`config.mk`:
```
export PLATFORM = ihp-sg13g2
export DESIGN_NAME = sd_iosync_c
export DESIGN_NICKNAME = d
export VERILOG_FILES = /design/src/rtl/sd_iosync_c.sv
export SDC_FILE = /design/constraint.sdc
export NUM_CORES = 1
export LEC_CHECK = 0
export BUFFER_PORTS_ARGS = -buffer_cell sg13g2_buf_2
export CORE_AREA = 18 18 81 84
export DETAILED_ROUTE_END_ITERATION = 10
export DIE_AREA = 0 0 99 102
export GPL_ROUTABILITY_DRIVEN = 0
export MAX_ROUTING_LAYER = Metal4
export PLACE_DENSITY = 0.49
export SYNTH_ARGS = -nofsm -noshare
export SYNTH_HDL_FRONTEND = slang
export SYNTH_SLANG_ARGS = --single-unit
```
`constraint.sdc`:
```
create_clock -name clk -period 2.21 [get_ports clk]
set_input_delay 0.3315 -clock clk [delete_from_list [all_inputs] [get_ports clk]]
set_output_delay 0.3315 -clock clk [all_outputs]
set_load 0.02 [all_outputs]
```
`src/rtl/sd_iosync_c.sv`:
```
// sd_iosync_c: transmit-domain half of the srdy/drdy clock-crossing synchronizer.
// Each accepted word is presented on s_data and handed across with a four-phase
// req/ack handshake; s_ack is brought in through a two-flop synchronizer.
// Optional hold buffer: define SD_IOSYNC_C_PREFETCH_EN.
module sd_iosync_c #(
  parameter int unsigned width = 8
) (
  input  logic             clk,
  input  logic             reset,
  input  logic             c_srdy,
  output logic             c_drdy,
  input  logic [width-1:0] c_data,
  output logic             s_req,
  input  logic             s_ack,
  output logic [width-1:0] s_data
);

  typedef enum logic [3:0] {
    IDLE  = 4'b0001,
    SETUP = 4'b0010,
    REQ   = 4'b0100,
    DROP  = 4'b1000
  } state_t;

  state_t             state_q, state_d;
  logic               ack_sync1, ack_sync2;
  logic               s_req_q, s_req_d;
  logic [width-1:0]   s_data_q, s_data_d;
  logic               c_drdy_q, c_drdy_d;
  logic               xfer;

`ifdef SD_IOSYNC_C_PREFETCH_EN
  logic [width-1:0]   hold_q, hold_d;
  logic               hold_valid_q, hold_valid_d;
`endif

  assign xfer   = c_srdy & c_drdy_q;
  assign c_drdy = c_drdy_q;
  assign s_req  = s_req_q;
  assign s_data = s_data_q;

  // Two-flop synchronizer on the far-domain acknowledge.
  always_ff @(posedge clk) begin
    if (reset) begin
      ack_sync1 <= 1'b0;
      ack_sync2 <= 1'b0;
    end else begin
      ack_sync1 <= s_ack;
      ack_sync2 <= ack_sync1;
    end
  end

  // State, request, data and ready registers.
  always_ff @(posedge clk) begin
    if (reset) begin
      state_q  <= IDLE;
      s_req_q  <= 1'b0;
      s_data_q <= '0;
      c_drdy_q <= 1'b1;
    end else begin
      state_q  <= state_d;
      s_req_q  <= s_req_d;
      s_data_q <= s_data_d;
      c_drdy_q <= c_drdy_d;
    end
  end

`ifdef SD_IOSYNC_C_PREFETCH_EN
  // Hold buffer registers.
  always_ff @(posedge clk) begin
    if (reset) begin
      hold_q       <= '0;
      hold_valid_q <= 1'b0;
    end else begin
      hold_q       <= hold_d;
      hold_valid_q <= hold_valid_d;
    end
  end
`endif

  // Next-state, load and ready decode; s_req is high exactly while in REQ.
  always_comb begin
    state_d  = state_q;
    s_data_d = s_data_q;
`ifdef SD_IOSYNC_C_PREFETCH_EN
    hold_d       = hold_q;
    hold_valid_d = hold_valid_q;
    case (state_q)
      IDLE: begin
        if (hold_valid_q) begin
          s_data_d     = hold_q;
          hold_valid_d = 1'b0;
          state_d      = SETUP;
        end else if (xfer) begin
          s_data_d = c_data;
          state_d  = SETUP;
        end
      end
      SETUP: if (!ack_sync2) state_d = REQ;
      REQ:   if (ack_sync2)  state_d = DROP;
      DROP: begin
        if (!ack_sync2) begin
          // Skip the IDLE cycle when a word is already waiting.
          if (hold_valid_q) begin
            s_data_d     = hold_q;
            hold_valid_d = 1'b0;
            state_d      = SETUP;
          end else begin
            state_d = IDLE;
          end
        end
      end
      default: state_d = IDLE;
    endcase
    // Outside IDLE an accepted word parks in the hold buffer (only possible when empty).
    if (xfer && (state_q != IDLE)) begin
      hold_d       = c_data;
      hold_valid_d = 1'b1;
    end
    c_drdy_d = !hold_valid_d;
`else
    case (state_q)
      IDLE: begin
        if (xfer) begin
          s_data_d = c_data;
          state_d  = SETUP;
        end
      end
      SETUP: if (!ack_sync2) state_d = REQ;
      REQ:   if (ack_sync2)  state_d = DROP;
      DROP:  if (!ack_sync2) state_d = IDLE;
      default: state_d = IDLE;
    endcase
    c_drdy_d = (state_d == IDLE);
`endif
    s_req_d = (state_d == REQ);
  end

endmodule

```
# Word level (Yosys, flattened, before mapping)

Cells that the tools add are included.

Register bits after elaboration: 16
Bits of input ports: 12
Output and inout port bits: 10
Logic and storage cells: 19

Eq/ne operators: 6
Mux-type cells: 5
Bitwise gates (word level): 1
Reduce and logical (&&, ||, !) cells: 1

Operators with widths:

| operator           | count |
|---|---|
| $mux 4             | 4 |
| $pmux 4 s4         | 1 |
| $eq 4x1->1 const B | 2 |
| $eq 4x3->1 const B | 2 |
| $eq 4x2->1 const B | 1 |
| $eq 4x4->1 const B | 1 |
| $reduce_and 2->1   | 1 |
| $and 1x1->1        | 1 |

# Depth between registers and ports, before layout

Gate-level depths: netlist of run 1.

Word-level depth: 4
Mapped depth: 6
Mapped depth without buffers: 4

# Least setup slack after synthesis of run 1

No wires, ideal clock.

Path kind: register -> register
Start: reg c_drdy_q, in the netlist c_drdy
End: reg s_data_q[6], in the netlist s_data[6]
Arrival: 0.811 ns
Path slack: 1.272 ns
Stages on the path, launching flop included: 7
Path buffers: 2
Clock period less this slack: 0.938 ns
Path through: dfrbpq_1 nor2b_2 and3_1 buf_8 buf_16 nand2b_1 a21oi_1

Word-level cells in the longest chain between the ends: 2

RTL lines:

| element                    | line | text |
|---|---|---|
| start, declared            | 29   | `logic c_drdy_q, c_drdy_d;` |
| start signal, assigned     | 64   | `c_drdy_q <= c_drdy_d;` |
| $and 1x1->1                | 37   | `assign xfer = c_srdy & c_drdy_q;` |
| $reduce_and 2->1 (no line) | -    |  |
| end signal, assigned       | 63   | `s_data_q <= s_data_d;` |
| end, declared              | 28   | `logic [width-1:0] s_data_q, s_data_d;` |

Every way passes these cells.
A chain may end at the register's enable or synchronous reset.

# Final worst setup path of run 1

Start: reg c_drdy_q, in the netlist c_drdy
End: reg s_data_q[7], in the netlist s_data[7]

Same word-level chain as after synthesis.

==> flow_summary.ini, run 1 <==
[status]
status = completed

[timing]
final.setup.tns_ns = 0
finalMaxSlewViolations = 0
setup_viol = 0
drv_fanout = 0
final.setup.worst_slack_ns = 1.04
min_period_over_period_pct = 52.8
period_needed_ns = 1.17
rsz0062_at_grt = false
relSlewSlack_pct = 94.1
fin_skew_ns = 0.00140
tightest_slew_ns = 0.147
hold_violations = 0
hold_ws_ns = 0.271
clock.fmax_ghz = 0.857

[setup_path]
timing.critical_path.from = c_drdy
reg2reg_from = c_drdy
worstPathRequired_ns = 2.27
crit_path_frequent_cell = buf_1
path_cells = nor2b_2, and3_1, buf_1, buf_1, nand2b_1, a21oi_1
cp_data_arrival_time_ns = 1.23
r2r_setup_slack_ns = 1.04
path_max_fanout = 8
crit_slowest_cell = dfrbpq_1
reg2reg_depth = 6
crit_end = s_data[7]
r2r-end = s_data[7]
path_class = flop to flop
end_kind = flop
critPathLaunchType = flop
slowest_delay_ns = 0.26

[clock_network]
clk_latency_ns = 0.17
cts_made_buffers = 3
cts_resized = 0
postCtsHoldBufs = 0
postCtsSetupRepairBufs = 0
h-tree-depth = 1
clk_pin_slew_ns = 0.08
cts_buffer_depth = 2
cts_tree = built
clock_sinks = 14
cts_root_buf = buf_2

[worst_hold_path]
min_path_type = flop to flop

[grt]
grt_usage_pct = 4.15
grt_overflow = 0
grt_pass1_wl_um = 3140
metal4_usage_pct = 0
antenna_found_initial = 0
grt_max_degree = 9
grt.metal2_usage_pct = 7.62
busiest_layer = Metal2
grt_pass1_vias = 517
metal3_usage_pct = 4.68

[drt]
wl_um = 2020
ant_nets = 0
drc = 0
wl_per_cell_um = 20.4
wl_metal2_um = 1120
drt-vias-per-instance = 5.09
dr.pass1.iters = 4
route.metal3.wl_um = 873
drt_iter0_markers = 19
vias = 504
metal4_length_um = 23

[synthesis]
seq_area_frac_synth_pct = 57.7
syn_area_per_cell_sq_um = 19.2
netlist.top_cell.by_area = dfrbpq_1
ys_warn_count = 1
synth_area_sq_mm = 0.00119
ys_top_cells_by_area = dfrbpq_1 (58%), nand2b_1 (6.9%), a21oi_1 (5.3%)
yosys_register_bits = 14
syn_inst = 62
yosys.cell_types.count = 21
netlist.area_leader.share_pct = 57.7

[floorplanning]
num_tap_cells = 0
die-area_sq_mm = 0.0101
io_pins = 22
initial_core_util_pct = 29.6
core-area_sq_mm = 0.00401
die_w_um = 99
die_y_um = 102
row_count = 17

[layout]
area_growth_pct = 21.7
diodes = 0
nets = 113
final_area_sq_mm = 0.00145
layout.cells.non_filler = 99
drive_above_1_share_pct = 26.3
utilization_pct = 36.1

[power_and_ir_drop]
netSwitchingFraction_pct = 16.5
p_per_area_mw_per_mm2 = 336
p_clk_share_pct = 15.6
combPwrFrac_pct = 10.3
ir_drop_uv = 1480
seqPwrFrac_pct = 74.0
power.total_mw = 0.486
p_switching_mw = 0.0801
p_leak_nw = 162
intPower_mw = 0.405

[flow_run]
cap_violations = 0

[place]
placedInstanceArea_sq_mm = 0.00142
dp_hpwl_um = 1670
port_buffers = 21
place_inst = 96
pre_cts_ws_ns = 1.05
==> placed cells by master, fill, tap and decap left out <==
| cell | count |
|---|---|
| a21oi_2 | 1 |
| buf_1 | 3 |
| and4_1 | 1 |
| or3_1 | 1 |
| and3_1 | 1 |
| nand2b_1 | 9 |
| inv_1 | 1 |
| nor4_1 | 3 |
| nor2b_1 | 2 |
| a22oi_1 | 1 |
| nor2b_2 | 1 |
| and2_1 | 1 |
| a221oi_1 | 1 |
| a21oi_1 | 7 |
| tiehi | 14 |
| nand2_1 | 8 |
| buf_2 | 24 |
| dfrbpq_1 | 14 |
| xor2_1 | 2 |
| nor2_1 | 4 |
==> final cells by class <==
cell class,instances,area [sq um]
multi-input combinational,43,414
sequential,14,686
clock buffer,3,27.2
timing repair buffer,24,212
inverter,1,5.44
tie,14,102
fill,279,2560
==> critical path: cells and delay by family, from the launching register on <==
family | cells | cell delay (ns)
AO/OA/AOI/OAI | 1 | 0.06
buffers and inverters | 2 | 0.30
flip-flops | 1 | 0.26
AND/OR/NAND/NOR | 3 | 0.42
==> logic make-up after synthesis <==
logic type | share of synthesized area (%)
xor+xnor | 2.44
buf+inv | 6.87
flops | 57.7
other cells | 0.611
compound gates | 8.70
simple gates | 23.7
==> state kept, by name (all words and copies together) (netlist names) <==
signal	flops
c_drdy	1
s_req	1
s_data	8
ack_sync2	1
ack_sync1	1
state_q	2
==> cell usage after synthesis <==
cell	n
dfrbpq_1	14
nand2b_1	9
nand2_1	8
a21oi_1	7
nor2_1	4
nor4_1	3
nor2b_1	2
xor2_1	2
a21oi_2	1
a221oi_1	1
a22oi_1	1
and2_1	1
and3_1	1
and4_1	1
buf_1	1
buf_16	1
buf_8	1
inv_1	1
nor2b_2	1
or3_1	1
tiehi	1
==> per-layer routing <==
metal	part of all wire, %	vias up
Metal1	-	281
Metal2	56	216
Metal3	43	7
Metal4	1.1	0
Metal5	0	-
==> worst min-delay path by stage <==
stage                          from        end  slack (ns)  depth (start not counted)
after floorplan           ack_sync1  ack_sync2        0.25                          1
after global placement    ack_sync1  ack_sync2        0.25                          1
after detailed placement  ack_sync1  ack_sync2        0.25                          1
after CTS                 ack_sync1  ack_sync2        0.27                          1
after global routing      ack_sync1  ack_sync2        0.28                          1
final                     ack_sync1  ack_sync2        0.27                          1
==> power groups by stage <==
stage               Clock, mW  Sequential [mW]  Combinational, mW
floorplan                   0            0.372             0.0349
global placement            0            0.367             0.0504
detailed placement          0            0.367             0.0510
CTS                    0.0815            0.359             0.0511
global route           0.0904            0.359             0.0561
finish                 0.0760            0.360             0.0502
No activity file was read; power rests on OpenSTA's default activity.
==> inputs of run 2 (changes only) <==
==> constraint.sdc (replaced) <==
create_clock -name clk -period 1.2 [get_ports clk]
set_input_delay 0.18 -clock clk [delete_from_list [all_inputs] [get_ports clk]]
set_output_delay 0.18 -clock clk [all_outputs]
set_load 0.02 [all_outputs]
==> flow_summary.ini, run 2 (synthesis gave the netlist of run 1 again) <==
[setup_path]
critPathLaunchType = flop
end_kind = flop
r2r_setup_slack_ns = 0.18
reg2reg_from = c_drdy
path_class = flop to flop
path_cells = nor2b_2, and3_1, buf_1, nand2b_1, a21oi_2
slowest_delay_ns = 0.26
r2r-end = s_data[4]
worstPathRequired_ns = 1.26
crit_end = s_data[4]
reg2reg_depth = 5
path_max_fanout = 7
crit_slowest_cell = dfrbpq_1
cp_data_arrival_time_ns = 1.08
timing.critical_path.from = c_drdy

[floorplanning]
io_pins = 22
die_y_um = 102
die-area_sq_mm = 0.0101
initial_core_util_pct = 29.6
num_tap_cells = 0
die_w_um = 99
row_count = 17
core-area_sq_mm = 0.00401

[clock_network]
cts_made_buffers = 3
postCtsHoldBufs = 0
postCtsSetupRepairBufs = 0
clock_sinks = 14
cts_root_buf = buf_2
clk_latency_ns = 0.17
clk_pin_slew_ns = 0.08
h-tree-depth = 1
cts_resized = 0
cts_buffer_depth = 2
cts_tree = built

[timing]
relSlewSlack_pct = 94.0
final.setup.worst_slack_ns = 0.181
rsz0062_at_grt = false
period_needed_ns = 1.02
drv_fanout = 0
finalMaxSlewViolations = 0
clock.fmax_ghz = 0.981
setup_viol = 0
fin_skew_ns = 0.00191
tightest_slew_ns = 0.150
final.setup.tns_ns = 0
hold_violations = 0
min_period_over_period_pct = 84.9

[drt]
wl_um = 2030
drc = 0
drt_iter0_markers = 23
routed.top_layer = Metal4
wl_per_cell_um = 20.5
metal4_length_um = 18
dr.pass1.iters = 4
vias = 492
wl_metal2_um = 1160
ant_nets = 0
drt-vias-per-instance = 4.97
route.metal3.wl_um = 846

[grt]
grt_usage_pct = 4.10
grt_pass1_wl_um = 3150
grt_overflow = 0
grt_max_degree = 9
antenna_found_initial = 0
grt_pass1_vias = 488

[power_and_ir_drop]
p_leak_nw = 163
p_per_area_mw_per_mm2 = 618
ir_drop_uv = 2880

[layout]
layout_common_cells = buf_2 (24), dfrbpq_1 (14), tiehi (14), nand2b_1 (9), nand2_1 (8)
final_common_cell = buf_2
largest_reg_flops = 8
diodes = 0
nets = 113
nFillCells = 269
area_growth_pct = 21.7
layout.cells.non_filler = 99
drive_above_1_share_pct = 26.3

[place]
dp_hpwl_um = 1630
pre_cts_ws_ns = 0.200
port_buffers = 21
place_inst = 96

[status]
status = completed

[flow_run]
cap_violations = 0

[worst_hold_path]
min_path_type = input port to flop
[run 2: cell counts in the layout (fill, tap and decap cells not counted)]
No cell type changed its count.
[run 2: worst max-delay path, delay by kind of cell (launching register included)]
family          cells  cell delay [ns]
simple gates        3             0.45
flops               1             0.26
buf+inv             1             0.15
compound gates      1             0.05
[run 2: worst min-delay path by stage]
stage,from,cells past startpoint,to,slack [ns]
5_1_grt,s_ack,2,ack_sync1,0.13
3_5_place_dp,ack_sync1,1,ack_sync2,0.25
6_report,s_ack,2,ack_sync1,0.15
2_1_floorplan,reset,1,state_q[1],0.24
3_3_place_gp,ack_sync1,1,ack_sync2,0.25
4_1_cts,s_ack,2,ack_sync1,0.14
[run 2: stage by stage]
step	area [sq um]	power, mW	util [%]	hold slack (ns)
finish	1450	0.894	36.1	0.151
floorplan	1280	0.749	-	0.240
detailed placement	1420	0.769	35.4	0.249
CTS	1450	0.905	36.1	0.140
global route	1450	0.931	36.1	0.127
global placement	1420	0.767	35.4	0.248
[run 2: cell type report]
| cell class | instances | area [sq um] | area share [%] |
|---|---|---|---|
| timing repair buffer | 24 | 212 | 14.7 |
| tie | 14 | 102 | 7.03 |
| inverter | 1 | 5.44 | 0.376 |
| clock buffer | 3 | 27.2 | 1.88 |
| multi-input combinational | 43 | 414 | 28.6 |
| sequential | 14 | 686 | 47.4 |
[run 2: report_power, final]
part | total, mW | switching, mW | internal, mW
logic | 0.0934 | 0.0483 | 0.0451
registers | 0.662 | 0.0109 | 0.651
clock network | 0.139 | 0.0884 | 0.0504
[run 2: per-layer routing]
metal,GRT usage [%],up-vias
Metal1,-,279
Metal2,8.18,207
Metal3,4.12,6
Metal4,0,0
Metal5,-,-
==> inputs of run 3 (changes only) <==
--- a/config.mk
+++ b/config.mk
@@ -5,13 +5,14 @@
 export SDC_FILE = /design/constraint.sdc
 export NUM_CORES = 1
 export LEC_CHECK = 0
+export ABC_AREA = 1
 export BUFFER_PORTS_ARGS = -buffer_cell sg13g2_buf_2
 export CORE_AREA = 18 18 81 84
 export DETAILED_ROUTE_END_ITERATION = 10
 export DIE_AREA = 0 0 99 102
 export GPL_ROUTABILITY_DRIVEN = 0
 export MAX_ROUTING_LAYER = Metal4
-export PLACE_DENSITY = 0.49
+export PLACE_DENSITY = 0.51
 export SYNTH_ARGS = -nofsm -noshare
 export SYNTH_HDL_FRONTEND = slang
 export SYNTH_SLANG_ARGS = --single-unit
==> constraint.sdc (replaced) <==
create_clock -name clk -period 0.97 [get_ports clk]
set_input_delay 0.1455 -clock clk [delete_from_list [all_inputs] [get_ports clk]]
set_output_delay 0.1455 -clock clk [all_outputs]
set_load 0.02 [all_outputs]
==> flow_summary.ini, run 3 <==
[status]
status = completed

[flow_run]
cap_violations = 0

[synthesis]
netlist.area_leader.share_pct = 55.3
netlist.top_cell.by_area = dfrbpq_1
syn_area_per_cell_sq_um = 15.9
yosysMostFrequentCell = nand2_1
ys_warn_count = 1
synth_area_sq_mm = 0.00124
syn_inst = 78
synth_common_cells = nand2_1 (15), dfrbpq_1 (14), nor2_1 (14)
ys.flop_type = dfrbpq_1
seq_area_frac_synth_pct = 55.3
ys_top_cells_by_area = dfrbpq_1 (55%), nand2_1 (8.8%), nor2_1 (8.2%)
yosys_register_bits = 14
yosys.cell_types.count = 15

[place]
dp_hpwl_um = 1790
place_inst = 115
port_buffers = 21

[timing]
finalMaxSlewViolations = 0
hold_ws_ns = 0.114
setup_viol = 0
min_period_over_period_pct = 87.2
fin_skew_ns = 0.000680
period_needed_ns = 0.845
tightest_slew_ns = 0.149
drv_fanout = 0
final.setup.tns_ns = 0
rsz0062_at_grt = false
hold_violations = 0
relSlewSlack_pct = 94.0
clock.fmax_ghz = 1.18

[layout]
layout_common_cells = buf_2 (24), nand2_1 (15), nor2_1 (14), dfrbpq_1 (14), tiehi (14)
area_growth_pct = 26.9
utilization_pct = 39.2
drive_above_1_share_pct = 29.7
diodes = 0
nets = 132
layout.cells.non_filler = 118
largest_reg_flops = 8
final_common_cell = buf_2

[floorplanning]
row_count = 17
io_pins = 22
die_y_um = 102
core-area_sq_mm = 0.00401
num_tap_cells = 0
die-area_sq_mm = 0.0101
initial_core_util_pct = 30.9
die_w_um = 99

[setup_path]
path_class = flop to flop
path_cells = nor3_2, buf_1, nand3b_1, nand2_1, nor2_2
worstPathRequired_ns = 1.04
slowest_delay_ns = 0.22
critPathLaunchType = flop
end_kind = flop
path_max_fanout = 6
crit_slowest_cell = dfrbpq_1
cp_data_arrival_time_ns = 0.92

[clock_network]
cts_resized = 0
h-tree-depth = 1
cts_root_buf = buf_2
clk_latency_ns = 0.17
cts_made_buffers = 3
cts_tree = built
cts_buffer_depth = 2
postCtsHoldBufs = 0
clock_sinks = 14
postCtsSetupRepairBufs = 0
clk_pin_slew_ns = 0.07

[grt]
antenna_found_initial = 0
grt_max_degree = 9
grt_pass1_vias = 593
grt_overflow = 0
grt_pass1_wl_um = 3540
grt_usage_pct = 4.49

[drt]
vias = 548
drc = 0
wl_um = 2150
drt-vias-per-instance = 4.64
ant_nets = 0
wl_per_cell_um = 18.2
drt_iter0_markers = 17
dr.pass1.iters = 3

[power_and_ir_drop]
power.total_mw = 1.15
ir_drop_uv = 8330
p_per_area_mw_per_mm2 = 733
p_leak_nw = 156

[worst_hold_path]
min_path_type = input port to flop
-- run 3: cell types whose count changed after synthesis, sizes merged, moves of 2 or more --
cell    change
nor2       +18
nand2b      -9
inv         +8
nand2       +8
nand3b      +8
a21oi       -7
buf         -3
nor4        -3
xor2        -2
-- run 3: power by group --
| group | internal (mW) | switching (mW) |
|---|---|---|
| logic | 0.0652 | 0.0877 |
| registers | 0.816 | 0.0119 |
| clock network | 0.0623 | 0.109 |
| total | 0.944 | 0.208 |
-- run 3: metrics by stage --
stage | setup WS, ns | area (sq um)
CTS | 0.121 | 1570
floorplan | 0.156 | 1330
global route | 0.0641 | 1570
global placement | 0.140 | 1550
finish | 0.125 | 1570
detailed placement | 0.133 | 1550
-- run 3: layer usage --
layer / wire [um] / share of wire [%] / global-route usage, %
Metal3: 972 / 45 / 5.17
Metal5: 0 / 0 / -
Metal2: 1170 / 55 / 8.13
Metal4: 4 / 0.19 / 0
-- run 3: layout make-up --
type	instances	area, sq um
sequential	14	686
fill	267	2440
multi-input combinational	54	492
timing repair buffer	24	212
inverter	9	54.4
clock buffer	3	27.2
tie	14	102
-- run 3: final timing paths --
path | start | to | slack [ns] | cells past startpoint
worst max-delay path | state_q[1] | s_data[6] | 0.12 | 5
worst max register to register | state_q[1] | s_data[6] | 0.12 | 5
worst min register to register | ack_sync1 | ack_sync2 | 0.28 | 1
worst min-delay path | s_ack | ack_sync1 | 0.11 | 2
-- run 3: logic make-up after synthesis --
family	Yosys count	share of synthesized area, %
other	1	0.586
DFF	14	55.3
buffers and inverters	9	4.39
AOI/OAI and AO/OA	2	1.46
and+or+nand+nor	52	38.2
-- run 3: worst max-delay path, delay by kind of cell (launching register included) --
family | cells | cell delay (ns)
buffers and inverters | 1 | 0.17
flip-flops | 1 | 0.22
AND/OR/NAND/NOR | 4 | 0.36
